Note: the PDK is modified. The flow below ran on ASAP7 with modified .lib files, in which the cells' delays, pin capacitances and power were randomly rescaled. The results are therefore not those of the original ASAP7. The other PDK files (.lef, .gds, wire RC) are unchanged.

File: src/rtl/ahfp_pkg.sv
// Shared constants and types for the ahfp single-precision add/sub datapath.
package ahfp_pkg;

  localparam int EXP_BIAS = 127;
  localparam int EXP_MAX  = 255;

  localparam logic [31:0] INF_POS = 32'h7F800000;
  localparam logic [31:0] ZERO    = 32'h00000000;

  localparam int FLG_OVF  = 2;
  localparam int FLG_UNF  = 1;
  localparam int FLG_ZERO = 0;

  // Wide enough for in_e + 47 - 46 plus a rounding carry, and for negative underflow values.
  typedef logic signed [9:0] exp_t;

endpackage

File: src/rtl/ahfp_norm_round_if.sv
// Operand/result bundle between the align-and-subtract stage and the normalise/round/pack stage.
interface ahfp_norm_round_if #(
  parameter int IN_MW = 48
);

  // start is accepted only on cycles where clk_en=1; there is no ready, every accepted
  // start yields exactly one done pulse a fixed number of enabled cycles later.
  // clk_en=0 freezes the whole pipeline including done/result/flags.
  logic             clk_en;
  logic             start;
  logic             in_s;
  logic [7:0]       in_e;
  logic [IN_MW-1:0] in_m;
  logic             done;
  logic [31:0]      result;
  logic [2:0]       flags;

  modport master (
    output clk_en, start, in_s, in_e, in_m,
    input  done, result, flags
  );

  modport slave (
    input  clk_en, start, in_s, in_e, in_m,
    output done, result, flags
  );

endinterface

File: src/rtl/ahfp_lzd48.sv
// 48-bit leading-one detector: p is the index of the highest set bit, nz flags a non-zero input.
module ahfp_lzd48 (
  input  logic [47:0] a,
  output logic [5:0]  p,
  output logic        nz
);

  always_comb begin
    p = '0;
    for (int i = 0; i < 48; i++) begin
      if (a[i]) p = 6'(i);
    end
  end

  assign nz = |a;

endmodule

File: src/rtl/ahfp_norm_round.sv
// Three-stage normalise/round/pack for ahfp add/sub; latency 3 enabled cycles, 1 op/cycle.
// Define AHFP_RNE_EN for round-to-nearest-even; otherwise results are truncated.
module ahfp_norm_round
  import ahfp_pkg::*;
#(
  parameter int IN_MW      = 48,
  parameter int HIDDEN_POS = 46
) (
  input  logic              clk,
  input  logic              reset,
  ahfp_norm_round_if.slave  bus
);

  localparam int FW = 23;

  logic             v1, s1;
  logic [7:0]       e1;
  logic [IN_MW-1:0] m1;

  always_ff @(posedge clk) begin
    if (reset) begin
      v1 <= 1'b0;
      s1 <= 1'b0;
      e1 <= '0;
      m1 <= '0;
    end else if (bus.clk_en) begin
      v1 <= bus.start;
      s1 <= bus.in_s;
      e1 <= bus.in_e;
      m1 <= bus.in_m;
    end
  end

  logic [5:0] p1;
  logic       nz1;

  ahfp_lzd48 u_lzd (
    .a  (m1),
    .p  (p1),
    .nz (nz1)
  );

  logic [5:0]    sh;
  exp_t          e_calc;
  logic [FW-1:0] frac_calc;
`ifdef AHFP_RNE_EN
  logic [IN_MW-2:0] m_n;
  logic             guard_calc, sticky_calc;
`endif

  // The leading one lands on bit IN_MW-1 and is dropped; fraction sits directly below it.
  always_comb begin
    sh     = 6'(IN_MW - 1) - p1;
    e_calc = exp_t'({2'b00, e1}) + exp_t'({4'b0000, p1}) - exp_t'(HIDDEN_POS);
`ifdef AHFP_RNE_EN
    m_n         = (IN_MW-1)'(m1 << sh);
    frac_calc   = m_n[IN_MW-2 -: FW];
    guard_calc  = m_n[IN_MW-2-FW];
    sticky_calc = |m_n[IN_MW-3-FW:0];
`else
    frac_calc   = FW'((m1 << sh) >> (IN_MW - 1 - FW));
`endif
  end

  logic          v2, s2, nz2;
  exp_t          e2;
  logic [FW-1:0] frac2;
`ifdef AHFP_RNE_EN
  logic          guard2, sticky2;
`endif

  always_ff @(posedge clk) begin
    if (reset) begin
      v2      <= 1'b0;
      s2      <= 1'b0;
      nz2     <= 1'b0;
      e2      <= '0;
      frac2   <= '0;
`ifdef AHFP_RNE_EN
      guard2  <= 1'b0;
      sticky2 <= 1'b0;
`endif
    end else if (bus.clk_en) begin
      v2      <= v1;
      s2      <= s1;
      nz2     <= nz1;
      e2      <= e_calc;
      frac2   <= frac_calc;
`ifdef AHFP_RNE_EN
      guard2  <= guard_calc;
      sticky2 <= sticky_calc;
`endif
    end
  end

  logic          inc;
  logic [FW:0]   sum;
  exp_t          e_r;
  logic [FW-1:0] f_r;
  logic [31:0]   res_c;
  logic [2:0]    flg_c;

  // Overflow is judged after the rounding carry so 254 can round up into infinity.
  always_comb begin
`ifdef AHFP_RNE_EN
    inc = guard2 & (sticky2 | frac2[0]);
`else
    inc = 1'b0;
`endif
    sum   = {1'b0, frac2} + {{FW{1'b0}}, inc};
    e_r   = sum[FW] ? e2 + exp_t'(1) : e2;
    f_r   = sum[FW] ? '0 : sum[FW-1:0];
    res_c = ZERO;
    flg_c = '0;
    if (!nz2) begin
      flg_c[FLG_ZERO] = 1'b1;
    end else if (e_r >= exp_t'(EXP_MAX)) begin
      res_c          = {s2, INF_POS[30:0]};
      flg_c[FLG_OVF] = 1'b1;
    end else if (e_r <= exp_t'(0)) begin
      res_c          = {s2, 31'h0};
      flg_c[FLG_UNF] = 1'b1;
    end else begin
      res_c = {s2, e_r[7:0], f_r};
    end
  end

  always_ff @(posedge clk) begin
    if (reset) begin
      bus.done   <= 1'b0;
      bus.result <= ZERO;
      bus.flags  <= '0;
    end else if (bus.clk_en) begin
      bus.done   <= v2;
      bus.result <= v2 ? res_c : ZERO;
      bus.flags  <= v2 ? flg_c : 3'b000;
    end
  end

endmodule
File: src/flat_wrapper.sv
// flat-port wrapper written by rule: the top's interface ports become plain ports
module ahfp_norm_round_flat import ahfp_pkg::*;
#(
  parameter int IN_MW      = 48,
  parameter int HIDDEN_POS = 46
)
  (clk, reset, bus_clk_en, bus_start, bus_in_s, bus_in_e, bus_in_m, bus_done, bus_result, bus_flags);
  ahfp_norm_round_if #(.IN_MW(IN_MW)) bus_i ();
  input  logic clk;
  input  logic reset;
  input wire logic [$bits(bus_i.clk_en)-1:0] bus_clk_en;
  input wire logic [$bits(bus_i.start)-1:0] bus_start;
  input wire logic [$bits(bus_i.in_s)-1:0] bus_in_s;
  input wire logic [$bits(bus_i.in_e)-1:0] bus_in_e;
  input wire logic [$bits(bus_i.in_m)-1:0] bus_in_m;
  output wire logic [$bits(bus_i.done)-1:0] bus_done;
  output wire logic [$bits(bus_i.result)-1:0] bus_result;
  output wire logic [$bits(bus_i.flags)-1:0] bus_flags;
  assign bus_i.clk_en = bus_clk_en;
  assign bus_i.start = bus_start;
  assign bus_i.in_s = bus_in_s;
  assign bus_i.in_e = bus_in_e;
  assign bus_i.in_m = bus_in_m;
  assign bus_done = bus_i.done;
  assign bus_result = bus_i.result;
  assign bus_flags = bus_i.flags;
  ahfp_norm_round #(.IN_MW(IN_MW), .HIDDEN_POS(HIDDEN_POS)) u_core (.clk(clk), .reset(reset), .bus(bus_i));
endmodule
File: config.mk
export PLATFORM = asap7
export DESIGN_NAME = ahfp_norm_round_flat
export DESIGN_NICKNAME = d
export VERILOG_FILES = /design/src/rtl/ahfp_pkg.sv /design/src/rtl/ahfp_norm_round_if.sv /design/src/rtl/ahfp_lzd48.sv /design/src/rtl/ahfp_norm_round.sv /design/src/flat_wrapper.sv
export SDC_FILE = /design/constraint.sdc
export NUM_CORES = 1
export LEC_CHECK = 0
export BC_NLDM_LIB_FILES = /design/modified/asap7sc7p5t_AO_RVT_FF_nldm_211120.lib /design/modified/asap7sc7p5t_INVBUF_RVT_FF_nldm_220122.lib /design/modified/asap7sc7p5t_OA_RVT_FF_nldm_211120.lib /design/modified/asap7sc7p5t_SIMPLE_RVT_FF_nldm_211120.lib /design/modified/asap7sc7p5t_SEQ_RVT_FF_nldm_220123.lib
export BUFFER_PORTS_ARGS = -buffer_cell BUFx3_ASAP7_75t_R
export CAP_MARGIN = 5
export CORE_MARGIN = 2
export CORE_UTILIZATION = 45
export CORNER = BC
export CTS_CLUSTER_SIZE = 14
export DETAILED_ROUTE_END_ITERATION = 8
export GPL_TIMING_DRIVEN = 0
export REMOVE_ABC_BUFFERS = 1
export SYNTH_ARGS = -nofsm -noshare
export SYNTH_HDL_FRONTEND = slang
export SYNTH_SLANG_ARGS = --single-unit
File: constraint.sdc
# times in ps, capacitances in fF
create_clock -name clk -period 665 [get_ports clk]
set_input_delay 33.25 -clock clk [delete_from_list [all_inputs] [get_ports clk]]
set_output_delay 33.25 -clock clk [all_outputs]
set_load 2 [all_outputs]
File: asap7_excerpts/config.mk
# Excerpt of asap7/config.mk
# A value set with ?= is a default, which the design's own settings replace.
export DONT_USE_CELLS          = *x1p*_ASAP7* *xp*_ASAP7*
export DONT_USE_CELLS          += SDF* ICG*
export IO_PLACER_H             ?= M4
export IO_PLACER_V             ?= M5
export MIN_ROUTING_LAYER       ?= M2
export MIN_CLK_ROUTING_LAYER   ?= M4
export MAX_ROUTING_LAYER       ?= M7
File: asap7_excerpts/tech.lef
# Excerpt of asap7/lef/asap7_tech_1x_201209.lef
LAYER M1
  TYPE ROUTING ;
  DIRECTION VERTICAL ;
  PITCH 0.036 ;
  WIDTH 0.018 ;
END M1
LAYER M2
  TYPE ROUTING ;
  DIRECTION HORIZONTAL ;
  WIDTH 0.018 ;
  PITCH 0.045 0.036 ;
END M2
LAYER M3
  TYPE ROUTING ;
  DIRECTION VERTICAL ;
  PITCH 0.036 ;
  WIDTH 0.018 ;
END M3
LAYER M4
  TYPE ROUTING ;
  DIRECTION HORIZONTAL ;
  PITCH 0.048 ;
  WIDTH 0.024 ;
END M4
LAYER M5
  TYPE ROUTING ;
  DIRECTION VERTICAL ;
  PITCH 0.048 ;
  WIDTH 0.024 ;
END M5
LAYER M6
  TYPE ROUTING ;
  DIRECTION HORIZONTAL ;
  PITCH 0.064 ;
  WIDTH 0.032 ;
END M6
LAYER M7
  TYPE ROUTING ;
  DIRECTION VERTICAL ;
  PITCH 0.064 ;
  WIDTH 0.032 ;
  TYPE ROUTING ;
  DIRECTION VERTICAL ;
END M7
# Excerpt of asap7/lef/asap7sc7p5t_28_R_1x_220121a.lef
SITE asap7sc7p5t
  CLASS CORE ;
  SIZE 0.054 BY 0.270 ;
END asap7sc7p5t
File: asap7_excerpts/setRC.tcl
# Excerpt of asap7/setRC.tcl
# kohm/um and fF/um, for estimates until the routed wires are extracted.
set_layer_rc -layer M2 -resistance 4.62311E-02 -capacitance 1.84542E-01
set_layer_rc -layer M3 -resistance 3.63251E-02 -capacitance 1.53955E-01
set_layer_rc -layer M4 -resistance 2.03083E-02 -capacitance 1.89434E-01
set_layer_rc -layer M5 -resistance 1.93005E-02 -capacitance 1.71593E-01
set_layer_rc -layer M6 -resistance 1.18619E-02 -capacitance 1.76146E-01
set_layer_rc -layer M7 -resistance 1.25311E-02 -capacitance 1.47030E-01
set_wire_rc -signal -resistance 3.23151E-02 -capacitance 1.73323E-01
set_wire_rc -clock -resistance 5.13971E-02 -capacitance 1.44549E-01
File: asap7_excerpts/modified/cells.lib
/* modified .lib: these are not the original PDK's values */
/* Excerpt of the modified library that the flow read. Cells: for some kinds of gate, the type with
   the most instances after synthesis of the first run. It also covers part of the worst setup path
   after layout of the first run. Delay tables are given for some arcs of that path, cut to the rows
   and columns near its slews and loads. Of an arc's conditions, only those that set its delay on
   the path are kept. Further tables are examples, with their first few index points only. All files
   have the units and conditions of the first. Other cells, attributes and tables are omitted. */
/* /design/modified/asap7sc7p5t_AO_RVT_FF_nldm_211120.lib (modified) */
library (asap7sc7p5t_AO_RVT_FF_nldm_211120) {
  delay_model : table_lookup;
  capacitive_load_unit (1,ff);
  leakage_power_unit : "1pW";
  time_unit : "1ps";
  voltage_unit : "1V";
  nom_voltage : 0.77;
  lu_table_template (delay_template_7x7_x1) {
    variable_1 : input_net_transition;
    variable_2 : total_output_net_capacitance;
  }
  power_lut_template (power_template_7x7_x1) {
    variable_1 : input_transition_time;
    variable_2 : total_output_net_capacitance;
  }
  cell (AO21x2_ASAP7_75t_R) {
    area : 0.10206;
    pin (Y) {
      direction : output;
      function : "(A1 * A2) + (B)";
      max_capacitance : 92.16;
      timing () {
        related_pin : "A2";
        timing_sense : positive_unate;
        timing_type : combinational;
        cell_rise (delay_template_7x7_x1) {
          index_1 ("5, 10, 20, 40, 80");
          index_2 ("1.44, 2.88, 5.76, 11.52");
          values ( \
            "23.3588, 27.286, 34.0354, 46.3352", \
            "25.6923, 29.5576, 36.3449, 48.6728", \
            "29.7257, 33.6321, 40.3883, 52.6949", \
            "35.5592, 39.5281, 46.4295, 58.798", \
            "43.0508, 47.125, 54.0318, 66.5387" \
          );
        }
      }
    }
    pin (A1) {
      direction : input;
      capacitance : 0.551475;
    }
    pin (A2) {
      direction : input;
      capacitance : 0.565647;
    }
    pin (B) {
      direction : input;
      capacitance : 0.565872;
    }
  }
  cell (AOI211x1_ASAP7_75t_R) {
    area : 0.17496;
    leakage_power () {
      value : 29.1504;
    }
    pin (Y) {
      direction : output;
      function : "(!A1 * !B * !C) + (!A2 * !B * !C)";
      max_capacitance : 46.08;
      internal_power () {
        related_pin : "C";
        when : "(!A1 * !A2 * !B)";
        rise_power (power_template_7x7_x1) {
          index_1 ("5, 10");
          index_2 ("0.72, 1.44, 2.88");
          values ( \
            "0.308831, 0.314216, 0.319066", \
            "0.301942, 0.305599, 0.310598" \
          );
        }
      }
    }
    pin (A1) {
      direction : input;
      capacitance : 0.815035;
    }
    pin (A2) {
      direction : input;
      capacitance : 0.88733;
    }
    pin (B) {
      direction : input;
      capacitance : 0.867815;
    }
    pin (C) {
      direction : input;
      capacitance : 0.943115;
    }
  }
}
/* /design/modified/asap7sc7p5t_INVBUF_RVT_FF_nldm_220122.lib (modified) */
library (asap7sc7p5t_INVBUF_RVT_FF_nldm_211120) {
  lu_table_template (delay_template_7x7_x1) {
    variable_1 : input_net_transition;
    variable_2 : total_output_net_capacitance;
  }
  cell (BUFx2_ASAP7_75t_R) {
    area : 0.0729;
    leakage_power () {
      value : 82.6297;
    }
    pin (Y) {
      direction : output;
      function : "A";
      max_capacitance : 92.16;
      timing () {
        related_pin : "A";
        timing_sense : positive_unate;
        timing_type : combinational;
        cell_rise (delay_template_7x7_x1) {
          index_1 ("5, 10");
          index_2 ("1.44, 2.88, 5.76");
          values ( \
            "14.2446, 16.8118, 21.3641", \
            "15.9563, 18.5169, 23.0719" \
          );
        }
      }
    }
    pin (A) {
      direction : input;
      capacitance : 0.582812;
    }
  }
  cell (INVx1_ASAP7_75t_R) {
    area : 0.04374;
    leakage_power () {
      value : 23.1575;
    }
    pin (Y) {
      direction : output;
      function : "!A";
      max_capacitance : 46.08;
    }
    pin (A) {
      direction : input;
      capacitance : 0.594833;
    }
  }
  cell (INVx2_ASAP7_75t_R) {
    area : 0.05832;
    pin (Y) {
      direction : output;
      function : "!A";
      max_capacitance : 92.16;
      timing () {
        related_pin : "A";
        timing_sense : negative_unate;
        timing_type : combinational;
        cell_fall (delay_template_7x7_x1) {
          index_1 ("20, 40");
          index_2 ("1.44, 2.88, 5.76");
          values ( \
            "8.29285, 11.6179, 16.6982", \
            "10.4073, 14.9008, 21.6842" \
          );
        }
      }
    }
    pin (A) {
      direction : input;
      capacitance : 1.14879;
    }
  }
}
/* /design/modified/asap7sc7p5t_OA_RVT_FF_nldm_211120.lib (modified) */
library (asap7sc7p5t_OA_RVT_FF_nldm_211120) {
  lu_table_template (delay_template_7x7_x1) {
    variable_1 : input_net_transition;
    variable_2 : total_output_net_capacitance;
  }
  power_lut_template (power_template_7x7_x1) {
    variable_1 : input_transition_time;
    variable_2 : total_output_net_capacitance;
  }
  cell (OA211x2_ASAP7_75t_R) {
    area : 0.11664;
    leakage_power () {
      value : 110.969;
    }
    pin (Y) {
      direction : output;
      function : "(A1 * B * C) + (A2 * B * C)";
      max_capacitance : 92.16;
      timing () {
        related_pin : "A2";
        timing_sense : positive_unate;
        timing_type : combinational;
        cell_fall (delay_template_7x7_x1) {
          index_1 ("10, 20");
          index_2 ("1.44, 2.88, 5.76");
          values ( \
            "23.0863, 25.8167, 30.2774", \
            "26.0844, 28.815, 33.2268" \
          );
        }
      }
      internal_power () {
        related_pin : "C";
        when : "(!A1 * A2 * B)";
        rise_power (power_template_7x7_x1) {
          index_1 ("5, 10");
          index_2 ("1.44, 2.88");
          values ( \
            "0.328945, 0.337544", \
            "0.325894, 0.334202" \
          );
        }
      }
    }
    pin (A1) {
      direction : input;
      capacitance : 0.551989;
    }
    pin (A2) {
      direction : input;
      capacitance : 0.581827;
    }
    pin (B) {
      direction : input;
      capacitance : 0.445757;
    }
    pin (C) {
      direction : input;
      capacitance : 0.456206;
    }
  }
}
/* /design/modified/asap7sc7p5t_SIMPLE_RVT_FF_nldm_211120.lib (modified) */
library (asap7sc7p5t_SIMPLE_RVT_FF_nldm_250407) {
  lu_table_template (delay_template_7x7) {
    variable_1 : input_net_transition;
    variable_2 : total_output_net_capacitance;
  }
  cell (AND2x2_ASAP7_75t_R) {
    area : 0.08748;
    cell_leakage_power : 80.4228;
    leakage_power () {
      value : 80.4228;
    }
    pin (Y) {
      direction : output;
      function : "(A * B)";
      max_capacitance : 92.16;
      timing () {
        related_pin : "B";
        timing_sense : positive_unate;
        timing_type : combinational;
        cell_fall (delay_template_7x7) {
          index_1 ("20, 40");
          index_2 ("1.44, 2.88, 5.76");
          values ( \
            "22.3358, 24.9873, 29.5577", \
            "28.0597, 30.8788, 35.5647" \
          );
        }
      }
    }
    pin (A) {
      direction : input;
      capacitance : 0.412835;
    }
    pin (B) {
      direction : input;
      capacitance : 0.421218;
    }
  }
  cell (FAx1_ASAP7_75t_R) {
    area : 0.20412;
    cell_leakage_power : 133.796;
    leakage_power () {
      value : 133.796;
    }
    pin (CON) {
      direction : output;
      function : "(!A * !B) + (!A * !CI) + (!B * !CI)";
      max_capacitance : 46.08;
      timing () {
        related_pin : "A";
        timing_sense : negative_unate;
        timing_type : combinational;
        when : "(B * !CI)";
        cell_rise (delay_template_7x7) {
          index_1 ("10, 20");
          index_2 ("0.72, 1.44, 2.88, 5.76");
          values ( \
            "24.1786, 30.133, 41.9063, 65.2804", \
            "28.0681, 34.0222, 45.8252, 69.2562" \
          );
        }
      }
    }
    pin (SN) {
      direction : output;
      function : "(A * B * !CI) + (A * !B * CI) + (!A * B * CI) + (!A * !B * !CI)";
      max_capacitance : 46.08;
    }
    pin (A) {
      direction : input;
      capacitance : 1.59376;
    }
    pin (B) {
      direction : input;
      capacitance : 1.74874;
    }
    pin (CI) {
      direction : input;
      capacitance : 1.28801;
    }
  }
  cell (NAND2x1_ASAP7_75t_R) {
    area : 0.08748;
    cell_leakage_power : 67.181;
    leakage_power () {
      value : 67.181;
    }
    pin (Y) {
      direction : output;
      function : "(!A) + (!B)";
      max_capacitance : 46.08;
      timing () {
        related_pin : "A";
        timing_sense : negative_unate;
        timing_type : combinational;
        cell_rise (delay_template_7x7) {
          index_1 ("5, 10");
          index_2 ("0.72, 1.44, 2.88");
          values ( \
            "8.53043, 10.7329, 15.0142", \
            "10.3334, 12.549, 16.8595" \
          );
        }
      }
    }
    pin (A) {
      direction : input;
      capacitance : 1.17609;
    }
    pin (B) {
      direction : input;
      capacitance : 1.1778;
    }
  }
  cell (NOR2x1_ASAP7_75t_R) {
    area : 0.08748;
    cell_leakage_power : 28.4412;
    leakage_power () {
      value : 28.4412;
    }
    pin (Y) {
      direction : output;
      function : "(!A * !B)";
      max_capacitance : 46.08;
      timing () {
        related_pin : "A";
        timing_sense : negative_unate;
        timing_type : combinational;
        cell_rise (delay_template_7x7) {
          index_1 ("5, 10");
          index_2 ("0.72, 1.44, 2.88");
          values ( \
            "12.2873, 15.7083, 22.3993", \
            "14.4944, 18.0246, 24.7491" \
          );
        }
      }
    }
    pin (A) {
      direction : input;
      capacitance : 1.00228;
    }
    pin (B) {
      direction : input;
      capacitance : 1.01585;
    }
  }
  cell (OR3x1_ASAP7_75t_R) {
    area : 0.08748;
    cell_leakage_power : 76.447;
    leakage_power () {
      value : 76.447;
    }
    pin (Y) {
      direction : output;
      function : "(A) + (B) + (C)";
      max_capacitance : 46.08;
    }
    pin (A) {
      direction : input;
      capacitance : 0.496808;
    }
    pin (B) {
      direction : input;
      capacitance : 0.466022;
    }
    pin (C) {
      direction : input;
      capacitance : 0.491164;
    }
  }
  cell (OR4x1_ASAP7_75t_R) {
    area : 0.10206;
    pin (Y) {
      direction : output;
      function : "(A) + (B) + (C) + (D)";
      max_capacitance : 46.08;
      timing () {
        related_pin : "A";
        timing_sense : positive_unate;
        timing_type : combinational;
        cell_fall (delay_template_7x7) {
          index_1 ("20, 40, 80");
          index_2 ("1.44, 2.88, 5.76");
          values ( \
            "33.4159, 38.9548, 48.3071", \
            "39.2905, 44.9289, 54.3868", \
            "47.9054, 53.5263, 63.1169" \
          );
        }
      }
    }
    pin (A) {
      direction : input;
      capacitance : 0.499267;
    }
    pin (B) {
      direction : input;
      capacitance : 0.46637;
    }
    pin (C) {
      direction : input;
      capacitance : 0.465374;
    }
    pin (D) {
      direction : input;
      capacitance : 0.479137;
    }
  }
  cell (XNOR2x2_ASAP7_75t_R) {
    area : 0.16038;
    cell_leakage_power : 104.968;
    leakage_power () {
      value : 104.968;
    }
    pin (Y) {
      direction : output;
      function : "(A * B) + (!A * !B)";
      max_capacitance : 92.16;
      timing () {
        related_pin : "B";
        timing_sense : non_unate;
        timing_type : combinational;
        cell_rise (delay_template_7x7) {
          index_1 ("5, 10, 20, 40");
          index_2 ("1.44, 2.88");
          values ( \
            "28.7982, 32.026", \
            "30.8822, 34.1", \
            "34.6229, 37.8387", \
            "39.7373, 42.9564" \
          );
        }
      }
    }
    pin (A) {
      direction : input;
      capacitance : 0.800858;
    }
    pin (B) {
      direction : input;
      capacitance : 0.750612;
    }
  }
}
/* /design/modified/asap7sc7p5t_SEQ_RVT_FF_nldm_220123.lib (modified) */
library (asap7sc7p5t_SEQ_RVT_FF_nldm_220123) {
  lu_table_template (delay_template_7x7) {
    variable_1 : input_net_transition;
    variable_2 : total_output_net_capacitance;
  }
  power_lut_template (passive_power_template_7x1) {
    variable_1 : input_transition_time;
  }
  cell (DFFHQNx1_ASAP7_75t_R) {
    area : 0.2916;
    leakage_power () {
      value : 131.107;
    }
    pin (QN) {
      direction : output;
      function : "IQN";
      max_capacitance : 46.08;
    }
    pin (CLK) {
      direction : input;
      capacitance : 0.558551;
      internal_power () {
        when : "(!D * !QN)";
        fall_power (passive_power_template_7x1) {
          index_1 ("5, 10");
          values ( \
            "0.715339, 0.709565" \
          );
        }
      }
    }
    pin (D) {
      direction : input;
      capacitance : 0.664844;
    }
    ff (IQN,IQNN) {
      clocked_on : "CLK";
      next_state : "!D";
    }
  }
  cell (DFFHQNx2_ASAP7_75t_R) {
    area : 0.30618;
    pin (QN) {
      direction : output;
      function : "IQN";
      max_capacitance : 92.16;
      timing () {
        related_pin : "CLK";
        timing_sense : non_unate;
        timing_type : rising_edge;
        cell_fall (delay_template_7x7) {
          index_1 ("10, 20, 40");
          index_2 ("1.44, 2.88, 5.76");
          values ( \
            "50.1591, 55.1001, 62.9941", \
            "53.4675, 58.4077, 66.3007", \
            "58.2533, 63.1895, 71.0777" \
          );
        }
      }
    }
    pin (CLK) {
      direction : input;
      capacitance : 0.558496;
    }
    pin (D) {
      direction : input;
      capacitance : 0.665062;
    }
    ff (IQN,IQNN) {
      clocked_on : "CLK";
      next_state : "!D";
    }
  }
}
# results with the modified .lib
The excerpt's cells in the synthesized netlist of the first run:

Cells by type
* OA211x2: count 138, area 16.096 um2
* DFFHQNx1: count 130, area 37.908 um2
* BUFx2: count 110, area 8.019 um2
* NAND2x1: count 101, area 8.835 um2
* INVx1: count 83, area 3.630 um2
* AOI211x1: count 77, area 13.472 um2
* OR3x1: count 76, area 6.648 um2
* AND2x2: count 58, area 5.074 um2
* OR4x1: count 11, area 1.123 um2
* NOR2x1: count 9, area 0.787 um2
* XNOR2x2: count 5, area 0.802 um2
* FAx1: count 2, area 0.408 um2
* AO21x2: count 2, area 0.204 um2
* other types (28): count 306, area 36.435 um2
* all cells: count 1108, area 139.443 um2

Cell delays on the worst setup path of the routed design of the first run:

With extracted wires. A load is pins plus wire; the timer also models wire resistance, so a delay can differ from the table's value at that load.

* kind: flip-flop to flip-flop
* launch clock arrival: 71.6 ps

Arcs
* DFFHQNx2: pins CLK to QN, edge in and out rise to fall, input wire delay 0.0 ps, input slew 13.2 ps, fanout 4, output load 2.62 fF, arc delay 55.2 ps, arrival at the output 126.8 ps
* AND2x2: pins B to Y, edge in and out fall to fall, input wire delay 0.2 ps, input slew 24.3 ps, fanout 2, output load 1.26 fF, arc delay 23.2 ps, arrival at the output 150.2 ps
* OA211x2: pins A1 to Y, edge in and out fall to fall, input wire delay 0.1 ps, input slew 8.4 ps, fanout 1, output load 1.07 fF, arc delay 21.9 ps, arrival at the output 172.2 ps
* OA211x2: pins A2 to Y, edge in and out fall to fall, input wire delay 0.2 ps, input slew 10.1 ps, fanout 1, output load 1.18 fF, arc delay 22.6 ps, arrival at the output 194.9 ps
* OA211x2: pins A2 to Y, edge in and out fall to fall, input wire delay 0.2 ps, input slew 10.9 ps, fanout 1, output load 1.15 fF, arc delay 22.8 ps, arrival at the output 217.9 ps
* OA211x2: pins A2 to Y, edge in and out fall to fall, input wire delay 0.2 ps, input slew 10.9 ps, fanout 1, output load 1.36 fF, arc delay 23.1 ps, arrival at the output 241.2 ps
* OAI21x1: pins A2 to Y, edge in and out fall to rise, input wire delay 0.2 ps, input slew 11.4 ps, fanout 1, output load 1.01 fF, arc delay 9.6 ps, arrival at the output 251.0 ps
* AO21x2: pins A2 to Y, edge in and out rise to rise, input wire delay 0.1 ps, input slew 14.5 ps, fanout 3, output load 3.44 fF, arc delay 32.6 ps, arrival at the output 283.7 ps
* AO21x2: pins A2 to Y, edge in and out rise to rise, input wire delay 0.2 ps, input slew 22.6 ps, fanout 2, output load 2.93 fF, arc delay 34.4 ps, arrival at the output 318.3 ps
* OA21x2: pins A2 to Y, edge in and out rise to rise, input wire delay 0.5 ps, input slew 20.7 ps, fanout 2, output load 7.12 fF, arc delay 27.3 ps, arrival at the output 346.2 ps
* INVx11: pins A to Y, edge in and out rise to fall, input wire delay 0.7 ps, input slew 28.3 ps, fanout 86, output load 84.45 fF, arc delay 15.3 ps, arrival at the output 362.1 ps
* MAJx2: pins C to Y, edge in and out fall to fall, input wire delay 1.6 ps, input slew 55.0 ps, fanout 2, output load 1.48 fF, arc delay 46.1 ps, arrival at the output 409.9 ps
* AO21x1: pins A2 to Y, edge in and out fall to fall, input wire delay 0.1 ps, input slew 14.8 ps, fanout 1, output load 1.72 fF, arc delay 29.5 ps, arrival at the output 439.5 ps
* FAx1: pins A to CON, edge in and out fall to rise, input wire delay 0.1 ps, input slew 18.8 ps, fanout 2, output load 1.55 fF, arc delay 34.4 ps, arrival at the output 474.0 ps
* XOR2x2: pins B to Y, edge in and out rise to rise, input wire delay 0.1 ps, input slew 76.5 ps, fanout 1, output load 0.84 fF, arc delay 53.3 ps, arrival at the output 527.5 ps
* XNOR2x2: pins B to Y, edge in and out rise to rise, input wire delay 0.1 ps, input slew 11.7 ps, fanout 2, output load 1.49 fF, arc delay 31.6 ps, arrival at the output 559.1 ps
* AO21x1: pins B to Y, edge in and out rise to rise, input wire delay 0.2 ps, input slew 13.8 ps, fanout 4, output load 3.56 fF, arc delay 31.6 ps, arrival at the output 590.9 ps
* INVx2: pins A to Y, edge in and out rise to fall, input wire delay 0.3 ps, input slew 39.8 ps, fanout 4, output load 3.44 fF, arc delay 16.0 ps, arrival at the output 607.2 ps
* OR4x1: pins A to Y, edge in and out fall to fall, input wire delay 0.1 ps, input slew 20.8 ps, fanout 4, output load 3.29 fF, arc delay 40.3 ps, arrival at the output 647.6 ps
* AO21x1: pins A1 to Y, edge in and out fall to fall, input wire delay 0.5 ps, input slew 28.5 ps, fanout 1, output load 0.53 fF, arc delay 30.7 ps, arrival at the output 678.9 ps
* OA211x2: pins B to Y, edge in and out fall to fall, input wire delay 0.0 ps, input slew 10.3 ps, fanout 1, output load 0.70 fF, arc delay 25.3 ps, arrival at the output 704.2 ps

* data arrival time: 704.2 ps
* required time: 733.3 ps
* path slack: 29.1 ps

# results with the modified .lib
==> metrics.yaml, run 1 <==
grt_pass1_wl_mm: 5.17
clock_skew_ps: 5.01
layout.nets: 1304
syn_inst: 1108
worst_pin_slew_ps: 241
place.gp.congestion: 0.567
yosys-top-cells-area: "DFFHQNx1 (27%), OA211x2 (12%), AOI211x1 (9.7%), NAND2x1 (6.3%), BUFx2 (5.8%)"
design.portCount: 97
final_cell_mix: "OA211x2 (138), DFFHQNx1 (124), BUFx2 (122)"
cpPeakStageDelay_ps: 55
die_h_um: 21.6
hold_viol: 0
crit-reg2reg-capture: "u_core.e2[7]"
final_common_cell: "OA211x2"
clk_latency_ps: 73
grt_max_degree: 87
worstHoldStart: "bus_in_m[22]"
setup_viol: 0
cts_tree: "done"
layout_min_cycle_time_ps: 636
crit_fanout: 86
avgSynthCellArea_um2: 0.126
final_cell_area_um2: 159
cp.depth: 20
crit_arrival_ps: 704
drcViolationCount: 0
yosys_warnings: 1
reg2reg_slack_ps: 29
synth_cell_types: 41
initial_core_util: 0.460
dr_wl_m4_um: 271
cts_htree_levels: 4
antenna_left: 0
antenna_cells: 0
routed_wirelength_mm: 3.40
cp-end-kind: "register"
placement.io_buffers: 96
powerDensity_nw_per_um2: 7540
critical_path_class: "reg -> reg"
hold_path.class: "in -> reg"
rsz0062_at_grt: "false"
synthFlopType: "DFFHQNx1"
rows: 64
clk_root_buffer_cell: "BUFx4"
first_pass_iters: 5
gr-total-overflow: 0
cp.required_ps: 733
power.total_mw: 1.20
p_leak_nw: 86.8
cts_sinks: 130
cpLargestDelayFamily: "compound AO/OA/AOI/OAI gates"
worst_slack_ps: 29.1
start_kind: "register"
grt.total_usage: 0.0858
max_freq_ghz: 1.57
synthToLayoutAreaGrowth_pct: 14.2
syn-cell-area_um2: 139
tns_ps: 0
vias_per_cell: 8.03
clk_pin_slew_ps: 14
synth_top_area_share: 0.272
synthArstFlopShare: 0
r2r_start: "u_core.m1[3]"
max-vdd-ir-drop_uv: 2360
grt_pass1_vias: 9812
dp_worst_setup_slack_ps: -103
drv_slew: 0
placed_area_um2: 144
synth-seq-cells: 130
status: "complete, no violations"
multi_input_area_um2: 87.9
crit_start: "u_core.m1[3]"
cap_viol_max_count: 0
core-area_um2: 303
wl_per_cell_um: 2.46
dieArea_um2: 467
vias: 11100
wl_m2_mm: 1.43
slew-limit-headroom: 0.248
ys_seq_area_frac: 0.272
cp_cell_sequence: "AND2x2 > OA211x2 > OA211x2 > OA211x2 > OA211x2 > OAI21x1 > AO21x2 > AO21x2 > OA21x2 > INVx11 > MAJx2 > AO21x1 > FAx1 > XOR2x2 > XNOR2x2 > AO21x1 > INVx2 > OR4x1 > AO21x1 > OA211x2"
synth_top_cell_by_area: "DFFHQNx1"
m3WireLength_mm: 1.60
nFillCells: 1670
crit_path_frequent_cell: "OA211x2"
dpl.hpwl_mm: 2.41
drtIter0Drc: 296
cts_max_path_buffers: 2
timing.final.crit_share: 0.956
r2r_cells: 20
cp-endpoint: "u_core.e2[7]"
hold-worst-slack_ps: 3.58
regArea_um2: 38.0
die_x_um: 21.6
path_buf_inv: 2
drive_gt1_frac: 0.441
slowest_stage: "DFFHQNx2"
cts_made_buffers: 17
## registers in the layout (all words and copies together), names as in the netlist
| name | cells |
|---|---|
| u_core.m1 | 48 |
| u_core.bus.result | 32 |
| u_core.frac2 | 23 |
| u_core.e2 | 10 |
| u_core.e1 | 8 |
| u_core.bus.flags | 3 |
| u_core.bus.done | 1 |
| u_core.nz2 | 1 |
| u_core.s1 | 1 |
| u_core.s2 | 1 |
| u_core.v1 | 1 |
| u_core.v2 | 1 |
## layer usage
layer	global-route usage	share of wire	up-vias
M1	-	-	4353
M2	0.207	0.42	6119
M3	0.164	0.47	542
M4	0.0252	0.080	78
M5	0.0206	0.027	0
M6	0	0	0
M7	0	0	-
## cell families after synthesis
kind of cell | Yosys count | share of synthesized area
adder cells (fa/ha/maj) | 4 | 0.00481
AO/OA/AOI/OAI | 416 | 0.391
AND/OR/NAND/NOR | 341 | 0.221
flip-flops | 130 | 0.272
buffers and inverters | 207 | 0.100
XOR/XNOR | 10 | 0.0115
## worst reg2reg max path, stage delays in order (launching register included)
cell	delay, ps
DFFHQNx2	55
AND2x2	23
OA211x2	22
OA211x2	23
OA211x2	23
OA211x2	23
OAI21x1	10
AO21x2	33
AO21x2	35
OA21x2	28
INVx11	16
MAJx2	48
AO21x1	30
FAx1	34
XOR2x2	53
XNOR2x2	32
AO21x1	32
INVx2	16
OR4x1	40
AO21x1	31
OA211x2	25
## worst min path at each step
stage,to,cells after the start
4_1_cts,u_core.m1[22],4
2_1_floorplan,u_core.bus.flags[2],1
3_5_place_dp,u_core.m1[20],2
3_3_place_gp,u_core.m1[25],2
6_report,u_core.m1[22],4
5_1_grt,u_core.m1[20],4
## report_power, final
part	total [mW]	switching, mW	leakage, nW	internal, mW
registers	0.349	0.0316	18.5	0.317
clock network	0.373	0.140	3.93	0.233
logic	0.479	0.216	64.4	0.262
total	1.20	0.388	86.8	0.812
## final cells by class
cell class	instances	area share
inverters	84	0.0245
multi-input cells	774	0.552
flip-flops and latches	130	0.239
repair buffers	234	0.130
clock inverters	11	0.00833
clock buffers	20	0.0233
well taps	128	0.0234
## stage by stage
stage | cells | utilization
after floorplan | 985 | -
after global placement | 1209 | 0.466
after detailed placement | 1219 | 0.476
after CTS | 1372 | 0.523
after global routing | 1381 | 0.525
final | 1381 | 0.525
## Yosys cell counts, types with 2 or more instances
library cell,number
AO21x2,2
AO32x1,18
BUFx4f,2
XNOR2x2,5
OR4x1,11
AOI221x1,6
BUFx12f,5
DFFHQNx1,130
BUFx3,4
NAND2x1,101
OR3x1,76
AO211x2,6
OA211x2,138
AOI211x1,77
AO221x1,5
FAx1,2
OAI22x1,29
MAJx2,2
INVx1,83
AND3x1,49
AO21x1,43
XOR2x2,5
AND2x2,58
OA22x2,5
BUFx6f,2
NOR3x1,6
NOR2x1,9
OR2x2,7
OAI21x1,27
AND4x1,21
OA31x2,6
AO33x2,5
BUFx2,110
OA21x2,31
AOI21x1,16
## what timing repair did
item / in CTS / in global routing
endpoints found under the hold margin: 66 / 5
setup buffers: 3 / 3
gates resized for setup: 12 / 7
cloned: 2 / 1
pin swaps: 3 / 2
setup endpoints to repair: 6 / 4
hold buffers: 117 / 5
Power figures use the tool's default switching activity.
==> run 2: changes to the inputs <==
Settings changed: BUFFER_PORTS_ARGS -buffer_cell BUFx3_ASAP7_75t_R to unset, DONT_BUFFER_PORTS set to 1.
# results with the modified .lib
==> run 2 against run 1 <==
Net effect: largest cell class unchanged; critical endpoint is now u_core.e2[9]; via count up 1.3%; routed wire length increased by 2.2%; final area decreased by 2.7%; critical path depth shrank 5; clock skew grew 0.91 ps; combinational power hardly changed; first-iteration DRC count up 12%; non-clock buffer count down 39; worst hold slack got worse by 1.1 ps.
==> metrics.yaml, run 2 (synthesis results as in run 1) <==
place.gp.congestion: 0.571  # +0.81%
final_cell_area_um2: 155  # -2.7%
antenna_left: 0  # unchanged
placed_area_um2: 136  # -5.9%
grt_max_degree: 53  # -39%
design.portCount: 97  # unchanged
clk_latency_ps: 73  # about the same
cts_tree: "done"
r2r_cells: 15  # -25%
worst_slack_ps: 16.0  # -13.1 ps
tns_ps: 0  # unchanged
layout.nets: 1266  # -2.9%
hold-worst-slack_ps: 2.44  # -1.14 ps
drv_slew: 0  # unchanged
final_common_cell: "BUFx2"
start_kind: "register"
grt_pass1_wl_mm: 5.26  # +1.8%
holdPathStages: 2  # -2
gr-total-overflow: 0  # unchanged
clock_skew_ps: 5.92  # +0.908 ps
rsz0062_at_grt: "false"
first_pass_iters: 4  # -1
grt_pass1_vias: 9663  # -1.5%
powerDensity_nw_per_um2: 7730  # +2.5%
cts_max_path_buffers: 2  # unchanged
crit_arrival_ps: 708  # +4 ps
max_freq_ghz: 1.54  # -2.0%
dpl.hpwl_mm: 2.39  # -0.94%
nFillCells: 1627  # -2.6%
synthToLayoutAreaGrowth_pct: 11.1
slew-limit-headroom: 0.127  # -0.121
cts_made_buffers: 17  # unchanged
vias: 11200  # +1.3%
power.total_mw: 1.20  # -0.29%
multi_input_area_um2: 87.9  # about the same
initial_core_util: 0.460  # unchanged
rows: 64  # unchanged
dieArea_um2: 467  # unchanged
antenna_cells: 0  # unchanged
timing.final.crit_share: 0.976  # +0.0196
status: "complete, no violations"
grt.total_usage: 0.0875  # +0.00172
cts_sinks: 130  # unchanged
cp-end-kind: "register"
reg2reg_slack_ps: 16  # -13 ps
vias_per_cell: 8.36  # +4.1%
setup_viol: 0  # unchanged
worst_pin_slew_ps: 279  # +38.7 ps
routed_wirelength_mm: 3.47  # +2.2%
max-vdd-ir-drop_uv: 2910  # +24%
die_h_um: 21.6  # unchanged
drcViolationCount: 0  # unchanged
largest_reg_flops: 48  # unchanged
regArea_um2: 37.9  # -0.15%
core-area_um2: 303  # unchanged
reg_top3: "u_core.m1 x48, u_core.bus.result x32, u_core.frac2 x23"
largest_register: "u_core.m1"
placement.io_buffers: 0  # -100%
dp_worst_setup_slack_ps: -107  # -3.59 ps
cts_htree_levels: 4  # unchanged
crit_fanout: 43  # -50%
clk_root_buffer_cell: "BUFx4"
critical_path_class: "reg -> reg"
clk_pin_slew_ps: 15  # about the same
cap_viol_max_count: 0  # unchanged
p_leak_nw: 82.0  # -5.5%
hold_viol: 0  # unchanged
hold_path.class: "in -> reg"
final_cell_mix: "BUFx2 (180), OA211x2 (138), DFFHQNx1 (128)"
layout_min_cycle_time_ps: 649  # +13.1 ps
wl_per_cell_um: 2.58  # +5.0%
die_x_um: 21.6  # unchanged
cp.required_ps: 724  # -9 ps
drtIter0Drc: 332  # +12%
drive_gt1_frac: 0.418  # -0.0228
==> run 2: cell types whose count changed in the layout (fill, tap and decap cells not counted), moves of 3 or more <==
cell and delta:
BUFx3 -95, DFFHQNx2 -4, BUFx2 +58, AO21x1 +3
AO21x2 -3, DFFHQNx1 +4
==> run 2: metal layers <==
metal / GRT usage / wire length (µm) / vias up
M1: - / - / 4278
M2: 0.214 / 1430 / 6224
M3: 0.168 / 1640 / 642
M4: 0.0241 / 309 / 88
M5: 0.0195 / 85 / 2
M6: 0 / 0 / 0
M7: 0 / 0 / -
==> run 2: repair_timing <==
action                     in CTS  in global routing
pin swaps                       3                  1
setup endpoints to repair       6                  4
cloned                          3                  1
gates resized for setup        10                  2
hold buffers                  178                  0
hold endpoints to repair      114                  0
setup buffers                   3                  4
==> run 2: cell type report <==
type / instances / area share
Clock inverter: 12 / 0.00894
Multi-Input combinational cell: 774 / 0.567
Timing Repair Buffer: 195 / 0.106
Tap cell: 128 / 0.0241
Clock buffer: 20 / 0.0234
Sequential cell: 130 / 0.245
Timing Repair inverter: 1 / 0.000565
Inverter: 84 / 0.0252
==> run 2: worst paths after layout <==
kind / startpoint / endpoint
max: u_core.m1[42] / u_core.e2[9]
min: reset / u_core.bus.flags[2]
max reg2reg: u_core.m1[42] / u_core.e2[9]
min reg2reg: u_core.frac2[6] / u_core.bus.result[6]
==> run 2: metrics by stage <==
step / util / instances
final: 0.511 / 1344
after detailed placement: 0.448 / 1123
after global routing: 0.511 / 1344
after floorplan: - / 985
after CTS: 0.509 / 1339
after global placement: 0.438 / 1113
==> run 2: critical path, cell delays in order (launching register included) <==
cell	delay [ps]
DFFHQNx1	67
NAND2x1	23
AO21x1	22
AO21x1	124
OA21x2	44
INVx11	13
MAJx2	47
AO21x1	29
FAx1	34
XOR2x2	54
XNOR2x2	37
AO21x1	38
NAND2x1	17
AO21x2	28
AND3x1	26
AO21x1	23
==> run 2: power by group <==
group	total, mW	internal [mW]	switching, mW	leakage (nW)
Combinational	0.478	0.260	0.218	59.8
Clock	0.371	0.229	0.142	3.87
Sequential	0.349	0.317	0.0318	18.3
Total	1.20	0.805	0.392	82.0
==> run 3: changes to the inputs <==
Settings changed: ABC_AREA set to 1.
# results with the modified .lib
==> run 3 against run 2 <==
Net effect: routed wire length is 5.2% higher; non-clock buffer count up 77; clock power about the same; the flow now finishes with violations (negative setup slack); synthesized cell count up 25%.
==> metrics.yaml, run 3 <==
multi_input_area_um2: 95.6  # +8.8%
setup_viol: 4  # +4
cp-end-kind: "register"
initial_core_util: 0.458  # -0.00196
p_leak_nw: 97.2  # +19%
dpl.hpwl_mm: 2.54  # +6.4%
critical_path_class: "reg -> reg"
design.portCount: 97  # unchanged
clk_pin_slew_ps: 16  # about the same
synthArstFlopShare: 0  # unchanged
vias_per_cell: 7.14  # -15%
placement.io_buffers: 0  # unchanged
intPower_mw: 0.838  # +4.1%
tns_ps: -8.93  # -8.93 ps
worstHoldStart: "bus_in_m[46]"
final_cell_mix: "INVx1 (241), BUFx2 (231), OAI21x1 (214)"
place.gp.congestion: 0.570  # -0.32%
min_to: "u_core.m1[46]"
timing.final.crit_share: 1.01  # +0.0302
drcViolationCount: 0  # unchanged
p_seq_frac: 0.263  # -0.028
dieArea_um2: 512  # +9.7%
worst_pin_slew_ps: 306  # +26.3 ps
cap_viol_max_count: 0  # unchanged
status: "complete, but fails checks"
drv_slew: 0  # unchanged
slowest_stage: "FAx1"
synth_simple_gate_area_frac: 0.229  # +0.00741
synth_cell_types: 40  # -2.4%
clk_root_buffer_cell: "BUFx4"
power.total_mw: 1.31  # +9.5%
max_freq_ghz: 1.49  # -3.0%
drtIter0Drc: 199  # -40%
largest_register: "u_core.m1"
power_frac_comb: 0.455  # +0.056
cts_made_buffers: 17  # unchanged
p_sw_mw: 0.473  # +21%
placed_area_um2: 153  # +13%
drive_gt1_frac: 0.304  # -0.114
cts_htree_levels: 4  # unchanged
core-area_um2: 341  # +12%
synth_top_cell_by_area: "DFFHQNx1"
dp_cells: 1418  # +26%
antenna_left: 0  # unchanged
synth_xor_area_frac: 0.0104  # -0.00114
syn-cell-area_um2: 156  # +12%
synth-compound-area-share: 0.365  # -0.0252
cp.required_ps: 728  # +4 ps
crit_arrival_ps: 732  # +24 ps
start_kind: "register"
cts_max_path_buffers: 2  # unchanged
synth_commonest_cells: "INVx1 (253), OAI21x1 (214), NAND2x1 (200)"
rows: 68  # +6.3%
gr-total-overflow: 0  # unchanged
crit_path_frequent_cell: "OAI21x1"
die_x_um: 22.6  # +4.7%
worst_slack_ps: -4.08  # -20.1 ps
netSwitchingFraction: 0.361  # +0.0335
first_pass_iters: 4  # unchanged
wl_per_cell_um: 2.14  # -17%
layout_min_cycle_time_ps: 669  # +20.1 ps
synth_top_area_share: 0.243  # -0.0291
yosys_warnings: 1  # unchanged
crit_fanout: 3  # -93%
slew-limit-headroom: 0.0451  # -0.0822
layout.nets: 1622  # +28%
rsz0062_at_grt: "true"
avgSynthCellArea_um2: 0.112  # -11%
reg2reg_slack_ps: -4  # -20 ps
clock_skew_ps: 5.00  # -0.919 ps
die_h_um: 22.6  # +4.7%
syn_inst: 1390  # +25%
final_cells: 1707  # +27%
synthFlopType: "DFFHQNx1"
grt_pass1_vias: 11000  # +14%
synth-seq-cells: 130  # unchanged
r2r_start: "u_core.m1[2]"
r2r_cells: 36  # +21
grt_max_degree: 54  # +1.9%
clk_latency_ps: 73  # about the same
grt.total_usage: 0.0865  # -0.00100
hold_path.class: "in -> reg"
largest_reg_flops: 48  # unchanged
antenna_cells: 0  # unchanged
final_common_cell: "INVx1"
reg_top3: "u_core.m1 x48, u_core.bus.result x32, u_core.frac2 x23"
routed_wirelength_mm: 3.65  # +5.2%
vias: 12200  # +8.6%
yosysMostFrequentCell: "INVx1"
cts_sinks: 130  # unchanged
hold_viol: 0  # unchanged
crit-reg2reg-capture: "u_core.e2[8]"
regArea_um2: 38.0  # about the same
ys_seq_area_frac: 0.243  # -0.0291
holdPathStages: 4  # +2
cts_tree: "done"
max-vdd-ir-drop_uv: 2910  # -0.15%
crit_start: "u_core.m1[2]"
yosys-top-cells-area: "DFFHQNx1 (24%), OAI21x1 (16%), NAND2x1 (11%), AOI21x1 (7.5%), INVx1 (7.1%)"
clock_power_share: 0.282  # -0.028
final_cell_area_um2: 178  # +15%
synthToLayoutAreaGrowth_pct: 14.1
grt_pass1_wl_mm: 5.73  # +9.1%
failed_checks: "negative setup slack"
cpPeakStageDelay_ps: 72  # -52 ps
synth_adder_area_share: 0.00345  # -0.00135
nFillCells: 1846  # +13%
powerDensity_nw_per_um2: 7360  # -4.7%
synth_comb_area_leader: "compound AO/OA/AOI/OAI gates"
[run 3: layer usage]
| layer | GRT usage | vias up | wire length (µm) | share of wire |
|---|---|---|---|---|
| M3 | 0.172 | 552 | 1790 | 0.49 |
| M2 | 0.204 | 6645 | 1490 | 0.41 |
| M5 | 0.0200 | 0 | 86 | 0.024 |
| M4 | 0.0234 | 72 | 286 | 0.078 |
| M7 | 0 | - | 0 | 0 |
| M1 | - | 4927 | - | - |
| M6 | 0 | 0 | 0 | 0 |
[run 3: what timing repair did]
action | CTS | global route
hold buffers | 231 | 2
setup endpoints to repair | 30 | 24
resized for setup | 16 | 9
cloned | 2 | 0
hold endpoints to repair | 104 | 11
setup buffers | 13 | 13
pin swaps | 16 | 35
[run 3: cell families after synthesis]
group                    count (synthesis)
XOR/XNOR                                10
buffers and inverters                  388
AND/OR/NAND/NOR                        362
flip-flops                             130
adder cells (fa/ha/maj)                  3
AO/OA/AOI/OAI                          497
[run 3: layout make-up]
type | instances | share of cell area
clock buffers | 19 | 0.0200
well taps | 136 | 0.0223
clock inverters | 12 | 0.00786
repair buffers | 272 | 0.133
inverters | 264 | 0.0673
flip-flops and latches | 130 | 0.213
multi-input cells | 874 | 0.537
[run 3: worst max-delay path by stage]
stage	to	slack, ps	depth (start not counted)
floorplan	u_core.e2[4]	-203	26
global placement	u_core.e2[4]	-293	26
detailed placement	u_core.e2[4]	-135	26
CTS	u_core.e2[8]	-7	37
global route	u_core.e2[8]	-36	36
finish	u_core.e2[8]	-4	36
[run 3: stage by stage]
stage               setup WS [ps]  hold WS [ps]   util
floorplan                    -203          28.4      -
global placement             -293          36.6  0.435
detailed placement           -135          36.1  0.449
CTS                         -7.37         -35.9  0.518
global route                -35.8         0.674  0.522
finish                      -4.08          4.72  0.522
[run 3: power groups by stage]
stage / Sequential (mW) / Clock [mW] / Combinational, mW
final: 0.345 / 0.369 / 0.597
after floorplan: 0.349 / 0 / 0.508
after global routing: 0.347 / 0.384 / 0.620
after CTS: 0.345 / 0.374 / 0.580
after global placement: 0.354 / 0 / 0.579
after detailed placement: 0.354 / 0 / 0.523
[run 3: critical path, delay by kind of cell, from the launching register on]
family	cells	cell delay, ps
buffers and inverters	6	77
DFF	1	52
adders and majority gates	1	72
and+or+nand+nor	3	56
AOI/OAI and AO/OA	26	397
